This run uses the ASAP7 PDK with modified .lib files. The gates' delay, capacitance and power values were changed, so the results differ from those of the original ASAP7. The other PDK files (.lef, .gds, wire RC) are unchanged.

<file path="config.mk">
export PLATFORM = asap7
export DESIGN_NAME = mem_bist
export DESIGN_NICKNAME = d
export VERILOG_FILES = /design/src/rtl/mem_bist.sv
export SDC_FILE = /design/constraint.sdc
export NUM_CORES = 1
export LEC_CHECK = 0
export ABC_CLOCK_PERIOD_IN_PS = 130
export BC_NLDM_LIB_FILES = /design/modified/asap7sc7p5t_AO_RVT_FF_nldm_211120.lib /design/modified/asap7sc7p5t_INVBUF_RVT_FF_nldm_220122.lib /design/modified/asap7sc7p5t_OA_RVT_FF_nldm_211120.lib /design/modified/asap7sc7p5t_SIMPLE_RVT_FF_nldm_211120.lib /design/modified/asap7sc7p5t_SEQ_RVT_FF_nldm_220123.lib
export BUFFER_PORTS_ARGS = -buffer_cell BUFx2_ASAP7_75t_R
export CAP_MARGIN = 20
export CORE_MARGIN = 0.5
export CORE_UTILIZATION = 35
export CORNER = BC
export DETAILED_ROUTE_END_ITERATION = 16
export PLACE_DENSITY = 0.63
export SLEW_MARGIN = 15
export SYNTH_ARGS = -nofsm -noshare
export SYNTH_HDL_FRONTEND = slang
export SYNTH_SLANG_ARGS = --single-unit
export TNS_END_PERCENT = 1
</file>
<file path="constraint.sdc">
# times in ps, capacitances in fF
create_clock -name clk -period 130 [get_ports clk]
set_input_delay 13 -clock clk [delete_from_list [all_inputs] [get_ports clk]]
set_output_delay 13 -clock clk [all_outputs]
set_load 1 [all_outputs]
</file>
<file path="src/rtl/mem_bist.sv">
// March-style memory self-test: two write/read sweeps, second one with
// inverted data, pipelined read compares and sticky pass/fail results.
module mem_bist #(
    parameter int                    ADDR_WIDTH = 4,
    parameter int                    DATA_WIDTH = 8,
    parameter logic [DATA_WIDTH-1:0] PATTERN    = 8'hA5
) (
    input  logic                  clk,
    input  logic                  rst,
    input  logic                  start,
    output logic                  mem_w_en,
    output logic [ADDR_WIDTH-1:0] mem_w_addr,
    output logic [DATA_WIDTH-1:0] mem_w_data,
    output logic                  mem_r_en,
    output logic [ADDR_WIDTH-1:0] mem_r_addr,
    input  logic [DATA_WIDTH-1:0] mem_r_data,
    output logic                  busy,
    output logic                  done,
    output logic                  pass,
    output logic [ADDR_WIDTH-1:0] fail_addr,
    output logic [4:0]            err_count
);

    typedef enum logic [2:0] {
        S_IDLE,
        S_WRITE,
        S_READ,
        S_LAST,
        S_DONE
    } state_e;

    function automatic logic [DATA_WIDTH-1:0] exp_word(
        input logic [ADDR_WIDTH-1:0] a,
        input logic                  p
    );
        logic [DATA_WIDTH-1:0] w;
        w = PATTERN ^ DATA_WIDTH'(a);
        return p ? ~w : w;
    endfunction

    state_e                state_q, state_d;
    logic                  p_q, p_d;
    logic [ADDR_WIDTH-1:0] cnt_q, cnt_d;
    logic                  w_en_q, w_en_d;
    logic [ADDR_WIDTH-1:0] w_addr_q, w_addr_d;
    logic [DATA_WIDTH-1:0] w_data_q, w_data_d;
    logic                  r_en_q, r_en_d;
    logic [ADDR_WIDTH-1:0] r_addr_q, r_addr_d;
    logic                  busy_q, busy_d;
    logic                  done_q, done_d;
    logic                  pass_q, pass_d;
    logic [ADDR_WIDTH-1:0] fail_q, fail_d;
    logic [4:0]            err_q, err_d;

    // Read data lags the read strobe by one cycle; these track what is in flight.
    logic                  cmp_v_q;
    logic [ADDR_WIDTH-1:0] cmp_addr_q;

    logic [ADDR_WIDTH-1:0] cnt_nxt;
    logic                  cnt_last;
    logic                  mismatch;

    assign cnt_nxt  = cnt_q + ADDR_WIDTH'(1);
    assign cnt_last = (cnt_q == {ADDR_WIDTH{1'b1}});
    assign mismatch = cmp_v_q && (mem_r_data != exp_word(cmp_addr_q, p_q));

    always_comb begin
        state_d  = state_q;
        p_d      = p_q;
        cnt_d    = cnt_q;
        w_en_d   = 1'b0;
        w_addr_d = '0;
        w_data_d = '0;
        r_en_d   = 1'b0;
        r_addr_d = '0;
        unique case (state_q)
            S_IDLE: begin
                if (start) begin
                    state_d  = S_WRITE;
                    p_d      = 1'b0;
                    cnt_d    = '0;
                    w_en_d   = 1'b1;
                    w_data_d = exp_word('0, 1'b0);
                end
            end
            S_WRITE: begin
                if (cnt_last) begin
                    state_d = S_READ;
                    cnt_d   = '0;
                    r_en_d  = 1'b1;
                end else begin
                    cnt_d    = cnt_nxt;
                    w_en_d   = 1'b1;
                    w_addr_d = cnt_nxt;
                    w_data_d = exp_word(cnt_nxt, p_q);
                end
            end
            S_READ: begin
                if (cnt_last) begin
                    state_d = S_LAST;
                    cnt_d   = '0;
                end else begin
                    cnt_d    = cnt_nxt;
                    r_en_d   = 1'b1;
                    r_addr_d = cnt_nxt;
                end
            end
            S_LAST: begin
                if (!p_q) begin
                    state_d  = S_WRITE;
                    p_d      = 1'b1;
                    cnt_d    = '0;
                    w_en_d   = 1'b1;
                    w_data_d = exp_word('0, 1'b1);
                end else begin
                    state_d = S_DONE;
                end
            end
            S_DONE: begin
                state_d = S_IDLE;
                p_d     = 1'b0;
            end
            default: begin
                state_d = S_IDLE;
                p_d     = 1'b0;
                cnt_d   = '0;
            end
        endcase
        busy_d = (state_d == S_WRITE) || (state_d == S_READ) ||
                 (state_d == S_LAST);
        done_d = (state_d == S_DONE);
    end

    always_comb begin
        pass_d = pass_q;
        fail_d = fail_q;
        err_d  = err_q;
        if ((state_q == S_IDLE) && start) begin
            pass_d = 1'b1;
            fail_d = '0;
            err_d  = '0;
        end else if (mismatch) begin
            pass_d = 1'b0;
            // err_q is still zero only before the first mismatch of a run
            if (err_q == 5'd0) begin
                fail_d = cmp_addr_q;
            end
            if (err_q != 5'd31) begin
                err_d = err_q + 5'd1;
            end
        end
    end

    always_ff @(posedge clk) begin
        if (rst) begin
            state_q    <= S_IDLE;
            p_q        <= 1'b0;
            cnt_q      <= '0;
            w_en_q     <= 1'b0;
            w_addr_q   <= '0;
            w_data_q   <= '0;
            r_en_q     <= 1'b0;
            r_addr_q   <= '0;
            busy_q     <= 1'b0;
            done_q     <= 1'b0;
            pass_q     <= 1'b0;
            fail_q     <= '0;
            err_q      <= '0;
            cmp_v_q    <= 1'b0;
            cmp_addr_q <= '0;
        end else begin
            state_q    <= state_d;
            p_q        <= p_d;
            cnt_q      <= cnt_d;
            w_en_q     <= w_en_d;
            w_addr_q   <= w_addr_d;
            w_data_q   <= w_data_d;
            r_en_q     <= r_en_d;
            r_addr_q   <= r_addr_d;
            busy_q     <= busy_d;
            done_q     <= done_d;
            pass_q     <= pass_d;
            fail_q     <= fail_d;
            err_q      <= err_d;
            cmp_v_q    <= r_en_q;
            cmp_addr_q <= r_addr_q;
        end
    end

    assign mem_w_en   = w_en_q;
    assign mem_w_addr = w_addr_q;
    assign mem_w_data = w_data_q;
    assign mem_r_en   = r_en_q;
    assign mem_r_addr = r_addr_q;
    assign busy       = busy_q;
    assign done       = done_q;
    assign pass       = pass_q;
    assign fail_addr  = fail_q;
    assign err_count  = err_q;

endmodule

</file>
<file path="asap7_excerpts/config.mk">
# Excerpt of asap7/config.mk
# The design's config.mk overrides what is set with ?=.
export DONT_USE_CELLS          = *x1p*_ASAP7* *xp*_ASAP7*
export DONT_USE_CELLS          += SDF* ICG*
export IO_PLACER_H             ?= M4
export IO_PLACER_V             ?= M5
export PLACE_DENSITY ?= 0.60
export MIN_ROUTING_LAYER       ?= M2
export MIN_CLK_ROUTING_LAYER   ?= M4
export MAX_ROUTING_LAYER       ?= M7
</file>
<file path="asap7_excerpts/tech.lef">
# Excerpt of asap7/lef/asap7_tech_1x_201209.lef
LAYER M1
  TYPE ROUTING ;
  DIRECTION VERTICAL ;
  PITCH 0.036 ;
  WIDTH 0.018 ;
END M1
LAYER M2
  TYPE ROUTING ;
  DIRECTION HORIZONTAL ;
  WIDTH 0.018 ;
  PITCH 0.045 0.036 ;
END M2
LAYER M3
  TYPE ROUTING ;
  DIRECTION VERTICAL ;
  PITCH 0.036 ;
  WIDTH 0.018 ;
END M3
LAYER M4
  TYPE ROUTING ;
  DIRECTION HORIZONTAL ;
  PITCH 0.048 ;
  WIDTH 0.024 ;
END M4
LAYER M5
  TYPE ROUTING ;
  DIRECTION VERTICAL ;
  PITCH 0.048 ;
  WIDTH 0.024 ;
END M5
LAYER M6
  TYPE ROUTING ;
  DIRECTION HORIZONTAL ;
  PITCH 0.064 ;
  WIDTH 0.032 ;
END M6
LAYER M7
  TYPE ROUTING ;
  DIRECTION VERTICAL ;
  PITCH 0.064 ;
  WIDTH 0.032 ;
  TYPE ROUTING ;
  DIRECTION VERTICAL ;
END M7
# Excerpt of asap7/lef/asap7sc7p5t_28_R_1x_220121a.lef
SITE asap7sc7p5t
  CLASS CORE ;
  SIZE 0.054 BY 0.270 ;
END asap7sc7p5t
</file>
<file path="asap7_excerpts/setRC.tcl">
# Excerpt of asap7/setRC.tcl
# kohm/um and fF/um, for estimates until the routed wires are extracted.
set_layer_rc -layer M2 -resistance 4.62311E-02 -capacitance 1.84542E-01
set_layer_rc -layer M3 -resistance 3.63251E-02 -capacitance 1.53955E-01
set_layer_rc -layer M4 -resistance 2.03083E-02 -capacitance 1.89434E-01
set_layer_rc -layer M5 -resistance 1.93005E-02 -capacitance 1.71593E-01
set_layer_rc -layer M6 -resistance 1.18619E-02 -capacitance 1.76146E-01
set_layer_rc -layer M7 -resistance 1.25311E-02 -capacitance 1.47030E-01
set_wire_rc -signal -resistance 3.23151E-02 -capacitance 1.73323E-01
set_wire_rc -clock -resistance 5.13971E-02 -capacitance 1.44549E-01
</file>
<file path="asap7_excerpts/modified/cells.lib">
/* modified .lib: these are not the original PDK's values */
/* Excerpt of the modified library that the flow read. Cells: for some kinds of gate, the type with
   the most total area after synthesis of run 1. It also covers part of the worst setup path after
   layout of run 1. Some of that path's arcs have their delay table, with only the index points near
   the path's slews and loads. Where several tables fit an arc's edges, the slowest sets its delay;
   tables that set no delay on this path are left out. The other tables are samples, cut to their
   first index points. Units and nominal conditions, the same in each file, are given once. Other
   cells, attributes and tables are omitted. */
/* /design/modified/asap7sc7p5t_AO_RVT_FF_nldm_211120.lib (modified) */
library (asap7sc7p5t_AO_RVT_FF_nldm_211120) {
  delay_model : table_lookup;
  capacitive_load_unit (1,ff);
  leakage_power_unit : "1pW";
  time_unit : "1ps";
  voltage_unit : "1V";
  input_threshold_pct_fall : 50;
  input_threshold_pct_rise : 50;
  nom_voltage : 0.77;
  output_threshold_pct_fall : 50;
  output_threshold_pct_rise : 50;
  slew_lower_threshold_pct_fall : 10;
  slew_lower_threshold_pct_rise : 10;
  slew_upper_threshold_pct_fall : 90;
  slew_upper_threshold_pct_rise : 90;
  lu_table_template (delay_template_7x7_x1) {
    variable_1 : input_net_transition;
    variable_2 : total_output_net_capacitance;
  }
  cell (AO21x1_ASAP7_75t_R) {
    area : 0.08748;
    leakage_power () {
      value : 133.685;
    }
    pin (Y) {
      direction : output;
      function : "(A1 * A2) + (B)";
    }
    pin (A1) {
      direction : input;
      capacitance : 0.669609;
    }
    pin (A2) {
      direction : input;
      capacitance : 0.684907;
    }
    pin (B) {
      direction : input;
      capacitance : 0.68522;
    }
  }
  cell (AOI22x1_ASAP7_75t_R) {
    area : 0.1458;
    pin (Y) {
      direction : output;
      function : "(!A1 * !B1) + (!A1 * !B2) + (!A2 * !B1) + (!A2 * !B2)";
      timing () {
        related_pin : "B2";
        timing_sense : negative_unate;
        timing_type : combinational;
        when : "(!A1 * A2 * B1)";
        cell_rise (delay_template_7x7_x1) {
          index_1 ("10, 20, 40");
          index_2 ("0.72, 1.44, 2.88");
          values ( \
            "7.56483, 9.03321, 11.9156", \
            "8.92035, 10.6208, 13.6783", \
            "11.0076, 12.9697, 16.5292" \
          );
        }
      }
    }
    pin (A1) {
      direction : input;
      capacitance : 1.29482;
    }
    pin (A2) {
      direction : input;
      capacitance : 1.44176;
    }
    pin (B1) {
      direction : input;
      capacitance : 1.19145;
    }
    pin (B2) {
      direction : input;
      capacitance : 1.34844;
    }
  }
}
/* /design/modified/asap7sc7p5t_INVBUF_RVT_FF_nldm_220122.lib (modified) */
library (asap7sc7p5t_INVBUF_RVT_FF_nldm_211120) {
  lu_table_template (delay_template_7x7_x1) {
    variable_1 : input_net_transition;
    variable_2 : total_output_net_capacitance;
  }
  power_lut_template (power_template_7x7_x1) {
    variable_1 : input_transition_time;
    variable_2 : total_output_net_capacitance;
  }
  cell (BUFx2_ASAP7_75t_R) {
    area : 0.0729;
    leakage_power () {
      value : 78.2807;
    }
    pin (Y) {
      direction : output;
      function : "A";
    }
    pin (A) {
      direction : input;
      capacitance : 0.565501;
    }
  }
  cell (BUFx6f_ASAP7_75t_R) {
    area : 0.1458;
    pin (Y) {
      direction : output;
      function : "A";
      timing () {
        related_pin : "A";
        timing_sense : positive_unate;
        timing_type : combinational;
        cell_rise (delay_template_7x7_x1) {
          index_1 ("10, 20");
          index_2 ("5.76, 11.52, 23.04");
          values ( \
            "8.81163, 10.588, 13.8777", \
            "10.3701, 12.1541, 15.4637" \
          );
        }
      }
    }
    pin (A) {
      direction : input;
      capacitance : 1.3065;
    }
  }
  cell (INVx1_ASAP7_75t_R) {
    area : 0.04374;
    leakage_power () {
      value : 44.6842;
    }
    pin (Y) {
      direction : output;
      function : "!A";
      timing () {
        related_pin : "A";
        timing_sense : negative_unate;
        timing_type : combinational;
        cell_rise (delay_template_7x7_x1) {
          index_1 ("5, 10");
          index_2 ("0.72, 1.44");
          values ( \
            "2.93439, 4.05016", \
            "3.76945, 5.00027" \
          );
        }
      }
      internal_power () {
        related_pin : "A";
        rise_power (power_template_7x7_x1) {
          index_1 ("5, 10");
          index_2 ("0.72, 1.44");
          values ( \
            "0.0921073, 0.094862", \
            "0.0886835, 0.0903414" \
          );
        }
      }
    }
    pin (A) {
      direction : input;
      capacitance : 0.567484;
    }
  }
}
/* /design/modified/asap7sc7p5t_OA_RVT_FF_nldm_211120.lib (modified) */
library (asap7sc7p5t_OA_RVT_FF_nldm_211120) {
  lu_table_template (delay_template_7x7_x1) {
    variable_1 : input_net_transition;
    variable_2 : total_output_net_capacitance;
  }
  cell (OA21x2_ASAP7_75t_R) {
    area : 0.10206;
    leakage_power () {
      value : 204.82;
    }
    pin (Y) {
      direction : output;
      function : "(A1 * B) + (A2 * B)";
      timing () {
        related_pin : "A2";
        timing_sense : positive_unate;
        timing_type : combinational;
        cell_rise (delay_template_7x7_x1) {
          index_1 ("5, 10, 20");
          index_2 ("1.44, 2.88");
          values ( \
            "14.1493, 16.5109", \
            "15.4311, 17.7924", \
            "17.9665, 20.3216" \
          );
        }
      }
    }
    pin (A1) {
      direction : input;
      capacitance : 0.649275;
    }
    pin (A2) {
      direction : input;
      capacitance : 0.680915;
    }
    pin (B) {
      direction : input;
      capacitance : 0.668137;
    }
  }
}
/* /design/modified/asap7sc7p5t_SIMPLE_RVT_FF_nldm_211120.lib (modified) */
library (asap7sc7p5t_SIMPLE_RVT_FF_nldm_250407) {
  lu_table_template (delay_template_7x7) {
    variable_1 : input_net_transition;
    variable_2 : total_output_net_capacitance;
  }
  power_lut_template (power_template_7x7) {
    variable_1 : input_transition_time;
    variable_2 : total_output_net_capacitance;
  }
  cell (AND2x2_ASAP7_75t_R) {
    area : 0.08748;
    cell_leakage_power : 134.343;
    leakage_power () {
      value : 134.343;
    }
    pin (Y) {
      direction : output;
      function : "(A * B)";
      timing () {
        related_pin : "A";
        timing_sense : positive_unate;
        timing_type : combinational;
        cell_rise (delay_template_7x7) {
          index_1 ("5, 10, 20");
          index_2 ("1.44, 2.88, 5.76");
          values ( \
            "11.288, 13.2209, 16.5551", \
            "12.0415, 13.9725, 17.3023", \
            "13.3861, 15.3274, 18.667" \
          );
        }
      }
      internal_power () {
        related_pin : "B";
        rise_power (power_template_7x7) {
          index_1 ("5, 10, 20");
          index_2 ("1.44, 2.88, 5.76");
          values ( \
            "0.577474, 0.596758, 0.615319", \
            "0.568742, 0.585598, 0.606037", \
            "0.557753, 0.568179, 0.590072" \
          );
        }
      }
    }
    pin (A) {
      direction : input;
      capacitance : 0.469387;
    }
    pin (B) {
      direction : input;
      capacitance : 0.478919;
    }
  }
  cell (NAND2x1_ASAP7_75t_R) {
    area : 0.08748;
    cell_leakage_power : 75.9437;
    leakage_power () {
      value : 75.9437;
    }
    pin (Y) {
      direction : output;
      function : "(!A) + (!B)";
      timing () {
        related_pin : "A";
        timing_sense : negative_unate;
        timing_type : combinational;
        cell_rise (delay_template_7x7) {
          index_1 ("5, 10");
          index_2 ("0.72, 1.44, 2.88");
          values ( \
            "5.89375, 7.41547, 10.3735", \
            "7.13942, 8.67023, 11.6484" \
          );
        }
      }
    }
    pin (A) {
      direction : input;
      capacitance : 0.960292;
    }
    pin (B) {
      direction : input;
      capacitance : 0.961689;
    }
  }
  cell (NOR2x1_ASAP7_75t_R) {
    area : 0.08748;
    cell_leakage_power : 39.9094;
    leakage_power () {
      value : 39.9094;
    }
    pin (Y) {
      direction : output;
      function : "(!A * !B)";
      timing () {
        related_pin : "A";
        timing_sense : negative_unate;
        timing_type : combinational;
        cell_rise (delay_template_7x7) {
          index_1 ("5, 10, 20");
          index_2 ("0.72, 1.44, 2.88");
          values ( \
            "4.32459, 5.52863, 7.88357", \
            "5.10138, 6.34385, 8.71057", \
            "6.10214, 7.5835, 10.2133" \
          );
        }
      }
    }
    pin (A) {
      direction : input;
      capacitance : 1.27464;
    }
    pin (B) {
      direction : input;
      capacitance : 1.2919;
    }
  }
  cell (OR3x1_ASAP7_75t_R) {
    area : 0.08748;
    cell_leakage_power : 90.2803;
    leakage_power () {
      value : 90.2803;
    }
    pin (Y) {
      direction : output;
      function : "(A) + (B) + (C)";
    }
    pin (A) {
      direction : input;
      capacitance : 0.53603;
    }
    pin (B) {
      direction : input;
      capacitance : 0.502813;
    }
    pin (C) {
      direction : input;
      capacitance : 0.52994;
    }
  }
  cell (OR5x1_ASAP7_75t_R) {
    area : 0.11664;
    pin (Y) {
      direction : output;
      function : "(A) + (B) + (C) + (D) + (E)";
      timing () {
        related_pin : "D";
        timing_sense : positive_unate;
        timing_type : combinational;
        cell_fall (delay_template_7x7) {
          index_1 ("5, 10");
          index_2 ("1.44, 2.88, 5.76");
          values ( \
            "32.4807, 37.3798, 45.4492", \
            "33.3691, 38.2557, 46.3342" \
          );
        }
      }
    }
    pin (A) {
      direction : input;
      capacitance : 0.465219;
    }
    pin (B) {
      direction : input;
      capacitance : 0.428432;
    }
    pin (C) {
      direction : input;
      capacitance : 0.426789;
    }
    pin (D) {
      direction : input;
      capacitance : 0.427122;
    }
    pin (E) {
      direction : input;
      capacitance : 0.460552;
    }
  }
  cell (XOR2x2_ASAP7_75t_R) {
    area : 0.16038;
    cell_leakage_power : 298.091;
    leakage_power () {
      value : 298.091;
    }
    pin (Y) {
      direction : output;
      function : "(A * !B) + (!A * B)";
      timing () {
        related_pin : "B";
        timing_sense : non_unate;
        timing_type : combinational;
        cell_fall (delay_template_7x7) {
          index_1 ("10, 20");
          index_2 ("1.44, 2.88");
          values ( \
            "13.9747, 15.7776", \
            "15.6051, 17.4065" \
          );
        }
      }
    }
    pin (A) {
      direction : input;
      capacitance : 1.0257;
    }
    pin (B) {
      direction : input;
      capacitance : 1.11419;
    }
  }
}
/* /design/modified/asap7sc7p5t_SEQ_RVT_FF_nldm_220123.lib (modified) */
library (asap7sc7p5t_SEQ_RVT_FF_nldm_220123) {
  lu_table_template (delay_template_7x7) {
    variable_1 : input_net_transition;
    variable_2 : total_output_net_capacitance;
  }
  power_lut_template (passive_power_template_7x1) {
    variable_1 : input_transition_time;
  }
  cell (DFFHQNx1_ASAP7_75t_R) {
    area : 0.2916;
    leakage_power () {
      value : 262.215;
    }
    pin (QN) {
      direction : output;
      function : "IQN";
      timing () {
        related_pin : "CLK";
        timing_sense : non_unate;
        timing_type : rising_edge;
        cell_rise (delay_template_7x7) {
          index_1 ("10, 20");
          index_2 ("2.88, 5.76");
          values ( \
            "28.6469, 34.586", \
            "30.336, 36.2627" \
          );
        }
      }
    }
    pin (CLK) {
      direction : input;
      capacitance : 0.428048;
      internal_power () {
        when : "(!D * !QN)";
        fall_power (passive_power_template_7x1) {
          index_1 ("5, 10");
          values ( \
            "0.503657, 0.499592" \
          );
        }
      }
    }
    pin (D) {
      direction : input;
      capacitance : 0.509507;
    }
    ff (IQN,IQNN) {
      clocked_on : "CLK";
      next_state : "!D";
    }
  }
}
</file>
The following results are with the modified .lib, not the original.
-- After elaboration in Yosys (flattened, before gate mapping)
Cells that the tools add are included.
- register bits after elaboration: 43
- latch bits: 0
- memory bits (writable): 0
- bits in read-only memories: 0
- bits of input ports: 11
- output and inout port bits: 30
- word-level logic and storage cells: 78
- memories: 0
- $add $sub $neg: 2
- multiply operators: 0
- div/mod/pow operators: 0
- magnitude comparators: 0
- equal/unequal tests: 13
- shift operators: 0
- muxes and demuxes: 25
- bitwise gates (word level): 8
- reductions and logical operators: 15
- operator list (cell ; number):
    $mux 8 ; 4
    $pmux 8 s3 ; 1
    $not 8->8 ; 2
    $pmux 4 s4 ; 1
    $eq 3x2->1 const B ; 4
    $mux 3 ; 4
    $mux 4 ; 3
    $pmux 3 s4 ; 1
    $ne 8x8->1 ; 1
    $not 2->4 ; 2
    $reduce_or 2->1 ; 4
    $mux 1 ; 7
    $mux 7 ; 1
    $eq 3x1->1 const B ; 2
    $eq 3x3->1 const B ; 2
    $pmux 1 s3 ; 2
    $reduce_and 2->1 ; 3
    $add 5x1->5 const B ; 1
    $logic_not 5->1 ; 1
    $ne 5x5->1 const B ; 1
    $add 4x1->4 const B ; 1
    $eq 4x4->1 const B ; 1
    $ne 2x2->1 const B ; 2
    $not 1->1 ; 4
    other kinds (6) ; 8

-- Longest topological paths before layout
Gate-level depths: netlist of run 1.
- word-level depth: 7
- depth in mapped cells: 6
- gate-level depth less buffers: 6

-- Worst setup path before layout of run 1
OpenSTA, ideal clock, no wires.
- path kind: register -> register
- start point: register cmp_addr_q[2]
- end point: register err_q[0], in the netlist err_count[0]
- setup time: 9.7 ps
- arrival time: 128.5 ps
- slack: -8.2 ps
- stages on the path, launching flop included: 7
- buffers on the path: 1
- path through: DFFHQNx1 XOR2x1 OR5x1 AOI22x1 BUFx6f OA21x2 OA21x2
- longest elaborated chain between the ends: 6
- RTL lines (element ; RTL line ; text):
    start: declaration ; 57 ; logic [ADDR_WIDTH-1:0] cmp_addr_q;
    start signal: assignment ; 186 ; cmp_addr_q <= r_addr_q;
    $not 2->4 (no line) (*) ; n/a ;
    $not 8->8 ; 38 ; return p ? ~w : w;
    $mux 8 (*) ; 38 ;
    $ne 8x8->1 (*) ; 65 ; assign mismatch = cmp_v_q && (mem_r_data != exp_word(cmp_addr_q, p_q));
    $logic_and 1x1->1 (*) ; 65 ;
    $reduce_and 2->1 (no line) (*) ; n/a ;
    end signal: assignment ; 184 ; err_q <= err_d;
    end: declaration ; 53 ; logic [4:0] err_q, err_d;
Mark *: on every way between the ends. The rest lies on a longest branch, timed or not.
A chain may end at the register's enable or synchronous reset.

-- Worst setup path in the final report of run 1
- start point: register cmp_addr_q[1]
- end point: register err_q[0], in the netlist err_count[0]
- longest elaborated chain between the ends: 5
- RTL lines (element ; RTL line):
    $not 8->8 ; 38
    $mux 8 (*) ; 38
    $ne 8x8->1 (*) ; 65
    $logic_and 1x1->1 (*) ; 65
    $reduce_and 2->1 (no line) (*) ; n/a
Marks and branches as above.

-- Cells and area after synthesis of run 1, for the excerpt's cell types
- instances and area (library cell ; number ; area (sq um)):
    DFFHQNx1 ; 40 ; 11.664
    INVx1 ; 43 ; 1.881
    AND2x2 ; 21 ; 1.837
    NOR2x1 ; 14 ; 1.225
    XOR2x2 ; 7 ; 1.123
    AO21x1 ; 10 ; 0.875
    OR3x1 ; 10 ; 0.875
    OA21x2 ; 6 ; 0.612
    BUFx2 ; 8 ; 0.583
    OR5x1 ; 4 ; 0.467
    NAND2x1 ; 2 ; 0.175
    AOI22x1 ; 1 ; 0.146
    BUFx6f ; 1 ; 0.146
    other types (17) ; 48 ; 5.599
    total ; 215 ; 27.206

-- Cell delays on the worst setup path of the routed design of run 1
With extracted wires. A load is pins plus wire; the timer also models wire resistance, so a delay can differ from the table's value at that load.
- path kind: register -> register
- clock arrival at the launching flip-flop: 21.5 ps
- arcs (library cell ; timing arc ; edges ; input wire delay (ps) ; input transition (ps) ; load capacitance (fF) ; arc delay (ps)):
    DFFHQNx1 ; CLK->QN ; rise->rise ; 0.0 ; 13.4 ; 3.51 ; 30.4
    XOR2x2 ; B->Y ; rise->fall ; 0.2 ; 19.5 ; 0.55 ; 14.4
    OR5x1 ; D->Y ; fall->fall ; 0.0 ; 4.4 ; 1.46 ; 32.4
    AOI22x1 ; B2->Y ; fall->rise ; 0.1 ; 14.6 ; 1.43 ; 9.7
    BUFx6f ; A->Y ; rise->rise ; 0.1 ; 13.2 ; 11.48 ; 10.4
    OA21x2 ; A2->Y ; rise->rise ; 1.5 ; 10.7 ; 0.77 ; 14.5
    OA21x2 ; B->Y ; rise->rise ; 0.1 ; 6.4 ; 0.56 ; 13.9
- arrival time: 149.2 ps
- data required time: 146.5 ps
- slack: -2.7 ps

The following results are with the modified .lib, not the original.
==> run summary, run 1 <==
WP data required = 147 ps
Clock Skews = 2.05 ps
Area growth syn-to-layout = 24.2%
number of nets in the finished design = 284
setup repair after global routing missed its margin = true
vias in the first global route = 1802
first-pass GRT wire length = 747 um
count of buffers from port buffering = 40
min setup slack post-route = -2.70 ps
setup slack on the worst flop-to-flop path = -3 ps
final worst-path cycle share = 1.02
maximum VDD drop = 0.00537 V
total length of routed wires = 434 um
antenna-violating nets left = 0
worst max-slew margin expressed relative to the limit = 0.908
fraction of the yosys area taken by sequential cells = 0.429
violated checks = setup timing
Congestion Overflow GR = 0
Std-Cell Core Area = 75.6 um^2
maximum frequency from static timing analysis = 7540 MHz
# fillers = 412
area fraction of the dominant cell type after synthesis = 0.429
TritonCTS clock tree = done
Worst path slowest cell = OR5x1
final cell count without fillers = 337
largest area contributor in the synthesized netlist = DFFHQNx1
total power divided by cell area = 18300 mW/mm^2
number of violations reported at the end of detailed-routing iteration 0 = 31
last weighted congestion value of the routability-driven placer = 0.528
Post-Place Cells = 330
proportion of layout cells with a drive suffix above 1 = 0.443
final-report max-slew violation count = 0
syn_nets = 226
Critical Path, Cell by Cell = XOR2x2 > OR5x1 > AOI22x1 > BUFx6f > OA21x2 > OA21x2
Setup CP Type = register to register
design area = 33.8 um^2
data arrival time of the critical path = 149 ps
Static Leakage = 32.6 nW
kind of cell adding the most delay to the critical path = compound AO/OA/AOI/OAI gates
overall fraction of global-route tracks in use = 0.0594
count of boundary I/O pins = 41
buffers from clock root to sink, at most = 2
DRC violations left = 0
initial core utilization = 0.360
Vias per Instance = 5.49
highest fanout seen on the critical path = 14
cell with the most instances after synthesis = INVx1
maximum number of pins on one net before global-route repair = 15
syn avg cell area = 0.127 um^2
floorplan die height = 9.82 um
Sequential Area = 11.7 um^2
class of the worst hold path = input port to register
area of the multi-input gates = 12.7 um^2
Placement Setup Slack = -6.08 ps
actual slew at the worst max-slew pin = 29.5 ps
Final Hold Vio Count = 0
CTS Buf Count = 5
proportion of synthesized flip-flops having asynchronous set or reset = 0
Total Die Area = 96.4 um^2
crit path capture type = register
clock sink count = 40
gate count after technology mapping = 215
launching element type of the critical path = register
# diodes = 0
run status = finished with violations
later-pin clock latency in the skew report = 22 ps
root cell of the clock tree = BUFx2
most used standard cells in the synthesized netlist = INVx1, DFFHQNx1, AND2x2
final setup vio count = 5
crit-path max cell delay = 32 ps
number of distinct standard cells referenced by the synthesized netlist = 30
overall die width = 9.82 um
post-synthesis instance area = 27.2 um^2
first-pass detailed-route iteration total = 2
max-cap viol count = 0
most used cell, CP = OA21x2
instance area at placement = 33.1 um^2
count of state elements after synthesis = 40
site row count = 32
H-tree depth = 2
Warnings, synthesis = 1
main area contributors after synthesis = DFFHQNx1, INVx1, AND2x2, NOR2x1, XOR2x2
clock period minus final worst setup slack = 133 ps
most common flop cell mapped by yosys = DFFHQNx1
placed wire-length estimate = 354 um
overall via count from detail_route = 1851
drt wl/cell = 1.29 um
number of buffer and inverter stages on the critical path = 1
clock transition at the registers of the reported paths = 14 ps
-- state kept, by name (all words and copies together) (netlist names), 3 cells and up --
register	count
cmp_addr_q	4
cnt_q	4
err_count	5
fail_addr	4
mem_r_addr	4
mem_w_addr	4
mem_w_data	6
state_q	3
-- layout make-up --
type                       instances  area share
timing repair buffer              60       0.140
tap                               64      0.0552
multi-input combinational        119       0.374
inverter                          47      0.0638
sequential                        40       0.346
clock buffer                       7      0.0211
-- report_power, final --
part	internal, mW	total [mW]	switching [mW]
Combinational	0.0330	0.0730	0.0400
Clock	0.0874	0.214	0.127
Sequential	0.326	0.331	0.00445
Total	0.447	0.618	0.171
-- through the flow --
stage	hold WS [ps]	utilization	total power, mW	setup TNS [ps]
detailed placement	22.9	0.438	0.415	-35.0
floorplan	19.8	-	0.393	-40.4
global placement	22.7	0.438	0.415	-17.2
finish	6.50	0.447	0.618	-6.10
CTS	5.88	0.447	0.625	-5.79
global route	5.98	0.447	0.642	-27.5
-- cell usage in the layout, fill, tap and decap left out, types with 3 or more instances in the layout --
cell / count
OR3x1: 10
AND4x1: 3
OR5x1: 4
AOI21x1: 4
XNOR2x2: 4
AND3x1: 4
BUFx2: 45
OAI21x1: 5
AND2x2: 21
NOR2x1: 14
BUFx3: 19
OR4x1: 5
DFFHQNx1: 39
AO21x1: 10
XOR2x2: 7
OR2x2: 3
OA211x2: 5
INVx1: 43
XNOR2x1: 3
OA21x2: 6
-- routing by layer --
| metal | up-vias | global-route usage | wire length, um |
|---|---|---|---|
| M1 | 791 | - | - |
| M2 | 948 | 0.124 | 175 |
| M3 | 86 | 0.121 | 210 |
| M4 | 26 | 0.0221 | 32 |
| M5 | 0 | 0.0221 | 14 |
| M6 | 0 | 0 | 0 |
| M7 | - | 0 | 0 |
-- path summary, 6_finish.rpt --
check | startpoint | to | cells past startpoint
worst max-delay path | cmp_addr_q[1] | err_count[0] | 6
worst min-delay path | rst | cnt_q[2] | 3
worst max register to register | cmp_addr_q[1] | err_count[0] | 6
worst min register to register | mem_r_addr[0] | cmp_addr_q[0] | 1
-- cell families (layout without fill, tap and decap cells) --
| kind of cell | count (synthesis) | count (layout) | synth area share |
|---|---|---|---|
| AND/OR/NAND/NOR | 69 | 69 | 0.233 |
| buffers and inverters | 56 | 114 | 0.106 |
| flip-flops | 40 | 40 | 0.429 |
| AO/OA/AOI/OAI | 35 | 35 | 0.141 |
| XOR/XNOR | 15 | 15 | 0.0906 |
-- worst reg2reg max path: cells and delay by family (launching register included) --
kind | cells | stage delay [ps]
AO/OA/AOI/OAI | 3 | 40
buffers and inverters | 1 | 11
XOR/XNOR | 1 | 15
flip-flops | 1 | 30
AND/OR/NAND/NOR | 1 | 32
-- timing repair --
action | in CTS | in global routing
pin swaps | 3 | 3
resized for setup | 0 | 1
endpoints found under the setup margin | 7 | 9
hold buffers | 0 | 0
gates cloned | 0 | 0
setup buffers | 0 | 0
Power figures use the tool's default switching activity.
==> inputs of run 2 (changes only) <==
--- a/config.mk
+++ b/config.mk
@@ -9,7 +9,6 @@
 export BC_NLDM_LIB_FILES = /design/modified/asap7sc7p5t_AO_RVT_FF_nldm_211120.lib /design/modified/asap7sc7p5t_INVBUF_RVT_FF_nldm_220122.lib /design/modified/asap7sc7p5t_OA_RVT_FF_nldm_211120.lib /design/modified/asap7sc7p5t_SIMPLE_RVT_FF_nldm_211120.lib /design/modified/asap7sc7p5t_SEQ_RVT_FF_nldm_220123.lib
 export BUFFER_PORTS_ARGS = -buffer_cell BUFx2_ASAP7_75t_R
 export CAP_MARGIN = 20
-export CORE_MARGIN = 0.5
 export CORE_UTILIZATION = 35
 export CORNER = BC
 export DETAILED_ROUTE_END_ITERATION = 16
The following results are with the modified .lib, not the original.
==> run 2 against run 1 <==
The run still ends with setup timing unresolved. Sequential share of layout area increased by 0.19 points. Critical path depth unchanged. Clock skew increased by 0.27 ps. Largest power group unchanged. Highest routed layer unchanged.
==> run summary, run 2 (synthesized netlist as in run 1, its figures left out) <==
overall power = 629 uW
count of buffers from port buffering = 40
Static Leakage = 32.3 nW
clock transition at the registers of the reported paths = 15 ps
maximum VDD drop = 0.00476 V
quantity of hold-fixing buffers added after cts = 0
Total Die Area = 117 um^2
DRC violations left = 0
Largest register FFs = 6
final setup vio count = 4
final-report max-slew violation count = 0
design area = 33.6 um^2
launching element type of the critical path = register
leading cell type in the layout, fill and taps excluded = BUFx2
actual slew at the worst max-slew pin = 29.5 ps
number of nets in the finished design = 281
Post-CTS Setup Inserts = 0
overall die width = 10.8 um
vias in the first global route = 1792
Worst path slowest cell = OR5x1
proportion of layout cells with a drive suffix above 1 = 0.439
antenna-violating nets left = 0
floorplan die height = 10.8 um
Worst Min Path Start = rst
Std-Cell Core Area = 75.6 um^2
clock period minus final worst setup slack = 131 ps
class of the worst hold path = input port to register
highest fanout seen on the critical path = 13
maximum number of pins on one net before global-route repair = 14
placed wire-length estimate = 377 um
worst reg2reg startpoint = cmp_addr_q[1]
data arrival time of the critical path = 149 ps
overall fraction of global-route tracks in use = 0.0520
Critical Path, Cell by Cell = XOR2x2 > OR5x1 > AOI22x1 > BUFx6f > OA21x2 > OA21x2
violated checks = setup timing
# diodes = 0
last weighted congestion value of the routability-driven placer = 0.526
H-tree depth = 2
first-pass detailed-route iteration total = 2
Post-Place Cells = 327
kind of cell adding the most delay to the critical path = compound AO/OA/AOI/OAI gates
Layout Utilization = 0.445
max-cap viol count = 0
Area growth syn-to-layout = 23.5%
worst max-slew margin expressed relative to the limit = 0.908
final worst-path cycle share = 1.01
clock sink count = 40
number of buffer and inverter stages on the critical path = 1
most used cell, CP = OA21x2
initial core utilization = 0.360
number of violations reported at the end of detailed-routing iteration 0 = 35
TritonCTS clock tree = done
CTS Buf Count = 5
WP data required = 147 ps
final cell count without fillers = 335
Clock Skews = 2.32 ps
total length of routed wires = 457 um
drt wl/cell = 1.36 um
first-pass GRT wire length = 770 um
setup repair after global routing missed its margin = true
Congestion Overflow GR = 0
later-pin clock latency in the skew report = 23 ps
min setup slack post-route = -1.17 ps
Setup CP Type = register to register
maximum frequency from static timing analysis = 7620 MHz
crit path capture type = register
buffers from clock root to sink, at most = 2
# fillers = 406
count of boundary I/O pins = 41
Fin Setup TNS = -2.22 ps
Final Hold Vio Count = 0
root cell of the clock tree = BUFx2
critical path startpoint = cmp_addr_q[1]
instance area at placement = 32.8 um^2
overall via count from detail_route = 1824
total power divided by cell area = 18700 mW/mm^2
Vias per Instance = 5.44
site row count = 32
run status = finished with violations
top library cells by usage in the layout, fill and taps aside = BUFx2, INVx1, DFFHQNx1
crit-path max cell delay = 32 ps
-- run 2: cell types whose count changed in the layout (fill, tap and decap cells not counted), sizes merged --
| cell | change |
|---|---|
| INV | +1 |
| BUF | -3 |
-- run 2: routing by layer --
layer  GRT usage  vias to the layer above  routed length [um]
M6             0                        0                   0
M3         0.102                       72                 214
M5        0.0196                        0                  19
M4        0.0235                       26                  45
M2         0.109                      940                 177
M1             -                      786                   -
M7             0                        -                   0
-- run 2: power by group --
part,total (mW),internal [mW],switching (mW)
Sequential,0.330,0.326,0.00437
Clock,0.225,0.0896,0.135
Combinational,0.0737,0.0330,0.0407
-- run 2: final timing paths --
| path | end | slack [ps] | depth (start not counted) |
|---|---|---|---|
| worst max-delay path | err_count[0] | -1 | 6 |
| worst min-delay path | cnt_q[3] | 6 | 3 |
| worst max register to register | err_count[0] | -1 | 6 |
| worst min register to register | cmp_v_q | 22 | 1 |
-- run 2: worst min-delay path, cell delays in order --
cell,delay (ps)
BUFx2,7
INVx1,5
AND2x2,11
-- run 2: area by class of cell --
cell class,instances,area (um^2),share of cell area
Timing Repair Buffer,57,4.46,0.133
Clock buffer,7,0.714,0.0213
Multi-Input combinational cell,119,12.7,0.377
Inverter,47,2.16,0.0642
Clock inverter,1,0.0729,0.00217
Sequential cell,40,11.7,0.348
Tap cell,64,1.87,0.0555
-- run 2: through the flow --
step           hold WS, ps  worst slack [ps]
2_1_floorplan         19.8             -7.82
3_3_place_gp          22.6             -3.65
3_5_place_dp          22.5             -4.67
4_1_cts               5.91             -1.20
5_1_grt               5.16             -5.10
6_report              5.86             -1.17
-- run 2: what timing repair did --
action                                  in CTS  in global routing
cloned                                       0                  0
endpoints found under the setup margin       6                  9
gates resized for setup                      0                  1
pin swaps                                    8                  1
